File: config.mk
export PLATFORM = asap7
export DESIGN_NAME = serial_addsub_core_flat
export DESIGN_NICKNAME = d
export VERILOG_FILES = /design/src/rtl/serial_addsub_core_if.sv /design/src/rtl/serial_addsub_core.sv /design/src/flat_wrapper.sv
export SDC_FILE = /design/constraint.sdc
export NUM_CORES = 1
export LEC_CHECK = 0
export BUFFER_PORTS_ARGS = -buffer_cell BUFx2_ASAP7_75t_R
export CORE_MARGIN = 1
export CORE_UTILIZATION = 58
export CORNER = BC
export CTS_BUF_LIST = BUFx8_ASAP7_75t_R
export DETAILED_ROUTE_END_ITERATION = 6
export PLACE_DENSITY_LB_ADDON = 0.05
export SLEW_MARGIN = 0
export SYNTH_ARGS = -nofsm -noshare
export SYNTH_HDL_FRONTEND = slang
export SYNTH_SLANG_ARGS = --single-unit
File: constraint.sdc
# times in ps, capacitances in fF
create_clock -name clk -period 210 [get_ports clk]
set_clock_uncertainty 10 [all_clocks]
set_input_delay 52.5 -clock clk [delete_from_list [all_inputs] [get_ports clk]]
set_output_delay 52.5 -clock clk [all_outputs]
set_load 0.5 [all_outputs]
File: src/rtl/serial_addsub_core_if.sv
// Handshake and data bundle for the bit-serial adder/subtractor stage.
// The master side issues operands and a start request; the slave returns result and status.
interface serial_addsub_core_if #(
  parameter int WIDTH = 8
);
  logic             start;
  logic [WIDTH-1:0] A;
  logic [WIDTH-1:0] flippedB;
  logic             m;
  logic [WIDTH-1:0] S;
  logic             cout;
  logic             ovf;
  logic             zero;
  logic             busy;
  logic             done;

  modport master (
    output start, A, flippedB, m,
    input  S, cout, ovf, zero, busy, done
  );

  modport slave (
    input  start, A, flippedB, m,
    output S, cout, ovf, zero, busy, done
  );
endinterface

File: src/rtl/serial_addsub_core.sv
// Bit-serial WIDTH-bit adder/subtractor: S = A + flippedB + m, one bit per clock, LSB first,
// through a single full adder, with registered status flags and a one-cycle done pulse.
module serial_addsub_core #(
   parameter int WIDTH = 8
) (
   input logic                 clk,
   input logic                 rst,
   serial_addsub_core_if.slave bus
);
   localparam int CW = $clog2(WIDTH);

   typedef enum logic [1:0] {IDLE, RUN, DONE} state_t;

   state_t           state, state_next;
   logic [WIDTH-1:0] a_sh, b_sh, s_q;
   logic [CW-1:0]    bit_cnt;
   logic             carry;
   logic             cout_q, ovf_q, zero_q, busy_q, done_q;
   logic             sum_bit, carry_next, last_bit;
   logic [WIDTH-1:0] s_shifted;

   assign sum_bit    = a_sh[0] ^ b_sh[0] ^ carry;
   assign carry_next = (a_sh[0] & b_sh[0]) | (a_sh[0] & carry) | (b_sh[0] & carry);
   assign last_bit   = (bit_cnt == CW'(WIDTH - 1));
   assign s_shifted  = {sum_bit, s_q[WIDTH-1:1]};

   // NOTE: every variable written here gets a default first, so no path can infer a latch.
   always_comb begin
      state_next = state;
      case (state)
         IDLE:    if (bus.start) state_next = RUN;
         RUN:     if (last_bit)  state_next = DONE;
         DONE:    state_next = IDLE;
         default: state_next = IDLE;
      endcase
   end

   // NOTE: sequential state uses non-blocking assignments so all registers update together.
   always_ff @(posedge clk) begin
      if (rst) state <= IDLE;
      else     state <= state_next;
   end

   always_ff @(posedge clk) begin
      if (rst) begin
         a_sh    <= '0;
         b_sh    <= '0;
         s_q     <= '0;
         bit_cnt <= '0;
         carry   <= 1'b0;
         cout_q  <= 1'b0;
         ovf_q   <= 1'b0;
         zero_q  <= 1'b0;
         busy_q  <= 1'b0;
         done_q  <= 1'b0;
      end else begin
         // busy/done are registered copies of the state being entered.
         busy_q <= (state_next == RUN);
         done_q <= (state_next == DONE);
         case (state)
            IDLE: begin
               if (bus.start) begin
                  a_sh    <= bus.A;
                  b_sh    <= bus.flippedB;
                  carry   <= bus.m;
                  bit_cnt <= '0;
                  s_q     <= '0;
                  cout_q  <= 1'b0;
                  ovf_q   <= 1'b0;
                  zero_q  <= 1'b0;
               end
            end
            RUN: begin
               a_sh    <= a_sh >> 1;
               b_sh    <= b_sh >> 1;
               carry   <= carry_next;
               s_q     <= s_shifted;
               bit_cnt <= bit_cnt + 1'b1;
               if (last_bit) begin
                  // carry still holds the carry into the MSB at this point.
                  cout_q <= carry_next;
                  ovf_q  <= carry ^ carry_next;
                  zero_q <= (s_shifted == '0);
               end
            end
            default: ;
         endcase
      end
   end

   assign bus.S    = s_q;
   assign bus.cout = cout_q;
   assign bus.ovf  = ovf_q;
   assign bus.zero = zero_q;
   assign bus.busy = busy_q;
   assign bus.done = done_q;
endmodule
File: src/flat_wrapper.sv
// flat-port wrapper written by rule: the top's interface ports become plain ports
module serial_addsub_core_flat 
#(
   parameter int WIDTH = 8
)
  (clk, rst, bus_start, bus_A, bus_flippedB, bus_m, bus_S, bus_cout, bus_ovf, bus_zero, bus_busy, bus_done);
  serial_addsub_core_if #(.WIDTH(WIDTH)) bus_i ();
  input logic clk;
  input logic rst;
  input wire logic [$bits(bus_i.start)-1:0] bus_start;
  input wire logic [$bits(bus_i.A)-1:0] bus_A;
  input wire logic [$bits(bus_i.flippedB)-1:0] bus_flippedB;
  input wire logic [$bits(bus_i.m)-1:0] bus_m;
  output wire logic [$bits(bus_i.S)-1:0] bus_S;
  output wire logic [$bits(bus_i.cout)-1:0] bus_cout;
  output wire logic [$bits(bus_i.ovf)-1:0] bus_ovf;
  output wire logic [$bits(bus_i.zero)-1:0] bus_zero;
  output wire logic [$bits(bus_i.busy)-1:0] bus_busy;
  output wire logic [$bits(bus_i.done)-1:0] bus_done;
  assign bus_i.start = bus_start;
  assign bus_i.A = bus_A;
  assign bus_i.flippedB = bus_flippedB;
  assign bus_i.m = bus_m;
  assign bus_S = bus_i.S;
  assign bus_cout = bus_i.cout;
  assign bus_ovf = bus_i.ovf;
  assign bus_zero = bus_i.zero;
  assign bus_busy = bus_i.busy;
  assign bus_done = bus_i.done;
  serial_addsub_core #(.WIDTH(WIDTH)) u_core (.clk(clk), .rst(rst), .bus(bus_i));
endmodule
# Word level (Yosys, flattened, before mapping)
# Index checks and enable logic that the tools add are counted.
[totals]
ff_bits = 35
latchBits = 0
ram_bits = 0
mem_bits_ro = 0
input_bits = 20
n_memories = 0
[classes]
addsub = 1
mul = 0
div_mod_pow = 0
n_lt_le_gt_ge = 0
n_eq_ne = 6
shifts = 0
muxes = 20
bitwise = 8
reduce_logical = 5
[op_table]
columns = ["op", "count"]
rows = [
  ["case mux 8 bit (2 select lines)", 3],
  ["2-to-1 mux 8 bit", 3],
  ["zero test 8 bit", 1],
  ["case mux 1 bit (2 select lines)", 4],
  ["case mux 3 bit (2 select lines)", 1],
  ["2-to-1 mux 1 bit", 5],
  ["equality test 2 x 1 -> 1 bit (second input constant)", 2],
  ["2-to-1 mux 2 bit", 2],
  ["case mux 2 bit (2 select lines)", 1],
  ["adder 3 x 1 -> 3 bit (second input constant)", 1],
  ["AND 1 bit", 3],
  ["equality test 3 bit (second input constant)", 1],
  ["2-to-1 mux 3 bit", 1],
  ["AND reduction 3 bit", 1],
  ["XOR 1 bit", 3],
  ["equality test 2 bit (second input constant)", 1],
  ["zero test 2 bit", 1],
  ["inequality test 2 x 1 -> 1 bit (second input constant)", 1],
  ["inequality test 2 bit (second input constant)", 1],
  ["bitwise OR 1 bit", 2],
  ["AND reduction 2 bit", 1],
  ["nonzero test 2 bit", 1],
]

# Logic depth before layout (Yosys ltp)
# Gate-level depths: netlist of run 1.
[logic_depth]
word_depth = 6
mapped_depth = 6

# Worst setup path after synthesis of run 1
# OpenSTA, ideal clock, no wires.
[synth_path]
kind = "reg2reg"
startpoint = "reg u_core.carry"
endpoint = "reg u_core.zero_q (netlist: u_core.bus.zero)"
arrival_time_ps = 157.9
setup_slack_ps = 27.0
path_stages_with_launch = 6
path_buffers = 0
period_less_slack_ps = 183.0
path_cell_list = "DFFHQNx1 > INVx1 > FAx1 > AND4x1 > AND4x1 > OA21x2"
[synth_between]
elab_chain_cells = 4
[synth_rtl]
columns = ["item", "line", "text"]
rows = [
  ["start: declaration", "serial_addsub_core.sv:17", "logic carry;"],
  ["start signal: assignment", "serial_addsub_core.sv:65", "carry <= bus.m;"],
  ["start signal: assignment", "serial_addsub_core.sv:76", "carry <= carry_next;"],
  ["XOR 1 bit", "serial_addsub_core.sv:22", "assign sum_bit = a_sh[0] ^ b_sh[0] ^ carry;"],
  ["zero test 8 bit", "serial_addsub_core.sv:83", "zero_q <= (s_shifted == '0);"],
  ["2-to-1 mux 1 bit", "serial_addsub_core.sv:79", "if (last_bit) begin"],
  ["case mux 1 bit (2 select lines)", "serial_addsub_core.sv:60", "case (state)"],
  ["end signal: assignment", "serial_addsub_core.sv:83", ""],
  ["end: declaration", "serial_addsub_core.sv:18", "logic cout_q, ovf_q, zero_q, busy_q, done_q;"],
]
# Every way passes these cells. The select of a mux whose other input is x is not followed.
# A chain may end at the register's enable or synchronous reset.

# Worst setup path after layout of run 1
[layout_path]
startpoint = "reg u_core.done_q (netlist: u_core.bus.done)"
endpoint = "out bus_done"
[layout_lines]
columns = ["item", "line", "text"]
rows = [
  ["start: declaration", "serial_addsub_core.sv:18", ""],
  ["start signal: assignment", "serial_addsub_core.sv:59", "done_q <= (state_next == DONE);"],
  ["end: declaration", "flat_wrapper.sv:19", "output wire logic [$bits(bus_i.done)-1:0] bus_done;"],
]
# No word-level cell between the ends.

==> impl_metrics.env, run 1 <==
export IMPL_io_buffer_count=32
export IMPL_cp_data_arrival_time_ps=142
export IMPL_setup_viol=0
export IMPL_crit_path_end_kind="output pin"
export IMPL_wl_m3_um=218
export IMPL_layout_drive_gt1_share=0.390
export IMPL_routed_via_density=6.81
export IMPL_status="finished, final reports clean"
export IMPL_dieArea_um2=71.3
export IMPL_startpoint_type="register"
export IMPL_clk_latency_ps=36
export IMPL_ys_warn_count=1
export IMPL_tns_ps=0
export IMPL_layout_min_cycle_time_ps=204
export IMPL_drc=0
export IMPL_wl_per_cell_um=1.76
export IMPL_synth_top_cell_by_area="DFFHQNx1"
export IMPL_synth_ff_type="DFFHQNx1"
export IMPL_power_uw=566
export IMPL_grt_pass1_vias=1693
export IMPL_ant_nets=0
export IMPL_postCtsHoldBufs=0
export IMPL_leakage_uw=0.0154
export IMPL_syn_avg_cell_area_um2=0.139
export IMPL_timing_rr_start="u_core.carry"
export IMPL_slew_headroom=0.722
export IMPL_min_path_type="in -> reg"
export IMPL_hp_start="rst"
export IMPL_wl_um=443
export IMPL_dpl_cell_count=243
export IMPL_crit_path_start="u_core.bus.done"
export IMPL_antenna_diode_count=0
export IMPL_rsz0062_at_grt="false"
export IMPL_cts_tree="done"
export IMPL_cp_slowest_cell="DFFHQNx2"
export IMPL_crit_chain="INVx4 -> BUFx2"
export IMPL_grt_ovfl_total=0
export IMPL_vias=1710
export IMPL_cts_buffers=5
export IMPL_grt_max_degree=21
export IMPL_drt_initial_drc_count=30
export IMPL_slew_viol_final=0
export IMPL_drt_m2_wl_um=156
export IMPL_worstMarginPinSlew_ps=88.9
export IMPL_start_util=0.609
export IMPL_slowest_delay_ps=55
export IMPL_cp_max_fo=17
export IMPL_synth_top_area_share=0.399
export IMPL_path_clk_slew_ps=11
export IMPL_cap_violations=0
export IMPL_finalNetCount=225
export IMPL_coreArea_um2=39.6
export IMPL_instances_no_fill=251
export IMPL_synth_async_reset_ratio=0
export IMPL_ir_drop_mv=7.50
export IMPL_die_x_um=8.45
export IMPL_syn_area_um2=24.1
export IMPL_worstSetupPathType="reg -> out"
export IMPL_root_buffer="BUFx8"
export IMPL_fmax_mhz=4890
export IMPL_synthesis_nets=195
export IMPL_grt_pass1_wl_um=739
export IMPL_cts_htree_levels=2
export IMPL_cts_sinks=33
export IMPL_required_ps=148
export IMPL_yosysSeqAreaShare=0.399
export IMPL_die_height_um=8.45
export IMPL_rows=23
export IMPL_synthToLayoutAreaGrowth_pct=16.5
export IMPL_gp_congestion=0.473
export IMPL_hold_violations=0
export IMPL_cts_setup_buffers=0
export IMPL_ys_types=27
export IMPL_ctsResizeCount=0
export IMPL_num_io_pins=33
export IMPL_synth_seq_cells=33
export IMPL_netlist_instances=174
export IMPL_finalCritPeriodShare=0.974
export IMPL_wl_m4_um=40
export IMPL_yosys_top_cells_area="DFFHQNx1 40%, AOI211x1 9.4%, OAI21x1 6.8%"
export IMPL_fillers=204
export IMPL_dp_hpwl_um=318
export IMPL_dr_pass1_iters=2
export IMPL_cellPowerDensity_nw_per_um2=20200
export IMPL_cts_path_max_buffers=2
export IMPL_grt_usage=0.0836
-- per-stage QoR --
| step | hold slack (ps) | setup WS, ps | area, um^2 | util |
|---|---|---|---|---|
| floorplan | 28.2 | 27.0 | 24.1 | - |
| global placement | 29.2 | 23.4 | 26.9 | 0.679 |
| detailed placement | 29.5 | 22.1 | 26.9 | 0.679 |
| CTS | 21.2 | 0.137 | 28.1 | 0.709 |
| global route | 21.8 | 2.82 | 28.1 | 0.709 |
| finish | 21.4 | 5.55 | 28.1 | 0.709 |
-- path summary, 6_finish.rpt --
check               endpoint  slack (ps)  cells after the start
max                 bus_done           6                      2
min           u_core.bus.ovf          21                      2
max reg2reg  u_core.bus.zero          26                      5
min reg2reg   u_core.a_sh[1]          31                      1
-- synthesized netlist by cell type (all sizes together), types with 2 or more instances --
cell    count
AND2       10
AND3        5
AO21        4
OR3         3
OA211      13
AOI211     13
INV        22
BUF        14
AO32        8
OAI21      14
DFFHQN     33
OA21        8
NAND2       2
AOI221      2
NOR2       10
AND4        3
OR4         2
AOI21       3
-- cell usage in the layout, fill, tap and decap left out, drive strengths merged, types with 3 or more instances in the layout --
cell type / n
AOI211: 13
AO21: 4
NOR2: 10
BUF: 43
AND2: 10
OA211: 13
AND4: 3
INV: 24
DFFHQN: 33
OAI21: 14
AOI21: 3
OR3: 3
AO32: 8
AND3: 5
OA21: 8
-- cell type report --
cell class | count | area [um^2] | area share
Clock buffer | 6 | 1.05 | 0.0374
Clock inverter | 2 | 0.117 | 0.00416
Inverter | 22 | 1.02 | 0.0364
Multi-Input combinational cell | 105 | 12.1 | 0.432
Sequential cell | 33 | 9.64 | 0.343
Tap cell | 46 | 1.34 | 0.0478
Timing Repair Buffer | 37 | 2.77 | 0.0987
-- registers in the layout, summed over array words and instances (netlist names), 3 cells and up --
| register | cells |
|---|---|
| u_core.a_sh | 8 |
| u_core.b_sh | 8 |
| u_core.bus.S | 8 |
| u_core.bit_cnt | 3 |
-- critical path, delay by kind of cell (launching register included) --
| kind | cells | cell delay (ps) |
|---|---|---|
| DFF | 1 | 55 |
| buffers and inverters | 2 | 47 |
-- logic make-up (layout without fill, tap and decap cells) --
logic type / count (synthesis) / count (layout) / synth area share
AOI/OAI and AO/OA: 66 / 66 / 0.350
and+or+nand+nor: 37 / 37 / 0.139
buffers and inverters: 36 / 67 / 0.0974
DFF: 33 / 33 / 0.399
adders and majority gates: 1 / 1 / 0.00847
xor gates and xnor gates: 1 / 1 / 0.00665
-- where the power goes --
group          internal, uW  switching (uW)
combinational          40.4            43.7
clock                   132            86.3
sequential              253            10.1
total                   426             140
-- routing by layer --
| layer | vias up | part of all wire | track usage |
|---|---|---|---|
| M1 | 677 | - | - |
| M5 | 0 | 0.061 | 0.0328 |
| M6 | 0 | 0 | 0 |
| M2 | 909 | 0.35 | 0.175 |
| M3 | 98 | 0.49 | 0.160 |
| M7 | - | 0 | 0 |
| M4 | 26 | 0.090 | 0.0432 |
No activity file was read; power rests on OpenSTA's default activity.
==> inputs of run 2 (changes only) <==
- ABC_AREA: unset -> 1
==> run 2 against run 1 <==
Combinational power grew 33%. Setup slack gained 28 ps. Synthesized area is 3.3% higher. Via count shrank 9.6%. First-iteration DRC count decreased by 97%. Highest routed layer unchanged. Clock power is 4% lower. Largest cell class unchanged. Power is 4.3% higher. Cell area up 3.1%. Critical path depth unchanged. Critical path type unchanged.
==> impl_metrics.env, run 2 <==
export IMPL_dieArea_um2=73.1
export IMPL_dpl_cell_count=253
export IMPL_cts_buffers=5
export IMPL_ant_nets=0
export IMPL_io_buffer_count=32
export IMPL_slowest_delay_ps=53
export IMPL_antenna_diode_count=0
export IMPL_cellPowerDensity_nw_per_um2=20400
export IMPL_dr_pass1_iters=2
export IMPL_min_path_type="in -> reg"
export IMPL_gp_congestion=0.505
export IMPL_hold_violations=0
export IMPL_required_ps=148
export IMPL_synth_common_cells="43 x NOR2x1, 33 x DFFHQNx1, 19 x INVx1"
export IMPL_finalNetCount=235
export IMPL_setup_viol=0
export IMPL_rsz0062_at_grt="false"
export IMPL_crit_chain="INVx2 -> BUFx2"
export IMPL_worstMarginPinSlew_ps=78.9
export IMPL_synth_ff_type="DFFHQNx1"
export IMPL_tns_ps=0
export IMPL_wl_um=391
export IMPL_synth_top_area_share=0.386
export IMPL_slew_viol_final=0
export IMPL_grt_usage=0.0687
export IMPL_cap_violations=0
export IMPL_fillers=226
export IMPL_yosysSeqAreaShare=0.386
export IMPL_cts_setup_buffers=0
export IMPL_syn_area_um2=24.9
export IMPL_crit_path_end_kind="output pin"
export IMPL_coreArea_um2=40.2
export IMPL_rows=23
export IMPL_cts_sinks=33
export IMPL_synthToLayoutAreaGrowth_pct=16.2
export IMPL_fmax_mhz=5660
export IMPL_ctsResizeCount=0
export IMPL_drt_initial_drc_count=1
export IMPL_worstSetupPathType="reg -> out"
export IMPL_finalCritPeriodShare=0.841
export IMPL_synth_seq_cells=33
export IMPL_synthMostInstantiatedCell="NOR2x1"
export IMPL_routed_via_density=5.94
export IMPL_syn_avg_cell_area_um2=0.137
export IMPL_num_io_pins=33
export IMPL_stdcell_area_um2=28.9
export IMPL_vias=1545
export IMPL_ys_warn_count=1
export IMPL_layout_common_cells="43 x NOR2x1, 33 x DFFHQNx1, 32 x BUFx2, 20 x INVx1, 14 x AO21x1"
export IMPL_clk_latency_ps=35
export IMPL_synth_async_reset_ratio=0
export IMPL_yosys_top_cells_area="DFFHQNx1 39%, NOR2x1 15%, AOI211x1 9.1%"
export IMPL_path_clk_slew_ps=10
export IMPL_cts_path_max_buffers=2
export IMPL_drc=0
export IMPL_grt_max_degree=26
export IMPL_power_uw=590
export IMPL_synthesis_nets=203
export IMPL_ir_drop_mv=8.28
export IMPL_instances_no_fill=260
export IMPL_final_common_cell="NOR2x1"
export IMPL_leakage_uw=0.0156
export IMPL_wl_per_cell_um=1.50
export IMPL_grt_pass1_wl_um=669
export IMPL_layout_min_cycle_time_ps=177
export IMPL_cp_slowest_cell="DFFHQNx1"
export IMPL_final_core_util=0.719
export IMPL_cp_max_fo=4
export IMPL_postCtsHoldBufs=0
export IMPL_die_x_um=8.55
export IMPL_start_util=0.619
export IMPL_cts_tree="done"
export IMPL_dp_hpwl_um=302
export IMPL_cts_htree_levels=2
export IMPL_dpl_cell_area_um2=27.8
export IMPL_ys_types=27
export IMPL_synth_top_cell_by_area="DFFHQNx1"
export IMPL_grt_pass1_vias=1572
export IMPL_cp_data_arrival_time_ps=114
export IMPL_startpoint_type="register"
export IMPL_die_height_um=8.55
export IMPL_status="finished, final reports clean"
export IMPL_root_buffer="BUFx8"
export IMPL_layout_drive_gt1_share=0.262
export IMPL_netlist_instances=182
export IMPL_grt_ovfl_total=0
export IMPL_slew_headroom=0.754
## run 2: stage by stage
step	hold slack [ps]	setup WS (ps)
global route	18.9	29.4
CTS	19.5	32.1
floorplan	33.3	51.8
detailed placement	34.7	27.0
global placement	34.2	30.4
finish	19.6	33.3
## run 2: power by group
group	total [uW]	leakage [uW]	internal [uW]	switching, uW
logic	112	0.00930	46.8	64.8
registers	268	0.00536	257	11.0
clock network	210	0.000930	130	80.4
total	590	0.0156	434	156
## run 2: final cells by class
type	count	area (um^2)	area share
Tap cell	46	1.34	0.0464
Inverter	22	1.06	0.0368
Sequential cell	33	9.62	0.333
Multi-Input combinational cell	115	12.8	0.443
Clock buffer	6	1.05	0.0363
Clock inverter	1	0.0437	0.00151
Timing Repair Buffer	37	3.00	0.104
## run 2: path summary, 6_finish.rpt
check | from | to | slack (ps) | cells after the start
worst min-delay path | bus_flippedB[7] | u_core.b_sh[7] | 20 | 3
worst min register to register | u_core.bus.S[0] | u_core.bus.S[0] | 35 | 3
worst max register to register | u_core.bus.done | u_core.bus.ovf | 35 | 5
worst max-delay path | u_core.bus.done | bus_done | 33 | 2
## run 2: kinds of logic (layout without fill, tap and decap cells)
kind of cell | after synthesis | after routing | share of synthesized area
flip-flops | 33 | 33 | 0.386
AO/OA/AOI/OAI | 54 | 54 | 0.279
adder cells (fa/ha/maj) | 1 | 1 | 0.00820
buffers and inverters | 34 | 66 | 0.0995
AND/OR/NAND/NOR | 59 | 59 | 0.221
XOR/XNOR | 1 | 1 | 0.00644
## run 2: routing by layer
layer | track usage | wire length, um
M7 | 0 | 0
M4 | 0.0307 | 22
M6 | 0 | 0
M3 | 0.129 | 188
M2 | 0.150 | 160
M5 | 0.0263 | 20
## run 2: critical path: cells and delay by family (launching register included)
kind,cells,cell delay [ps]
flip-flops,1,53
buffers and inverters,2,26
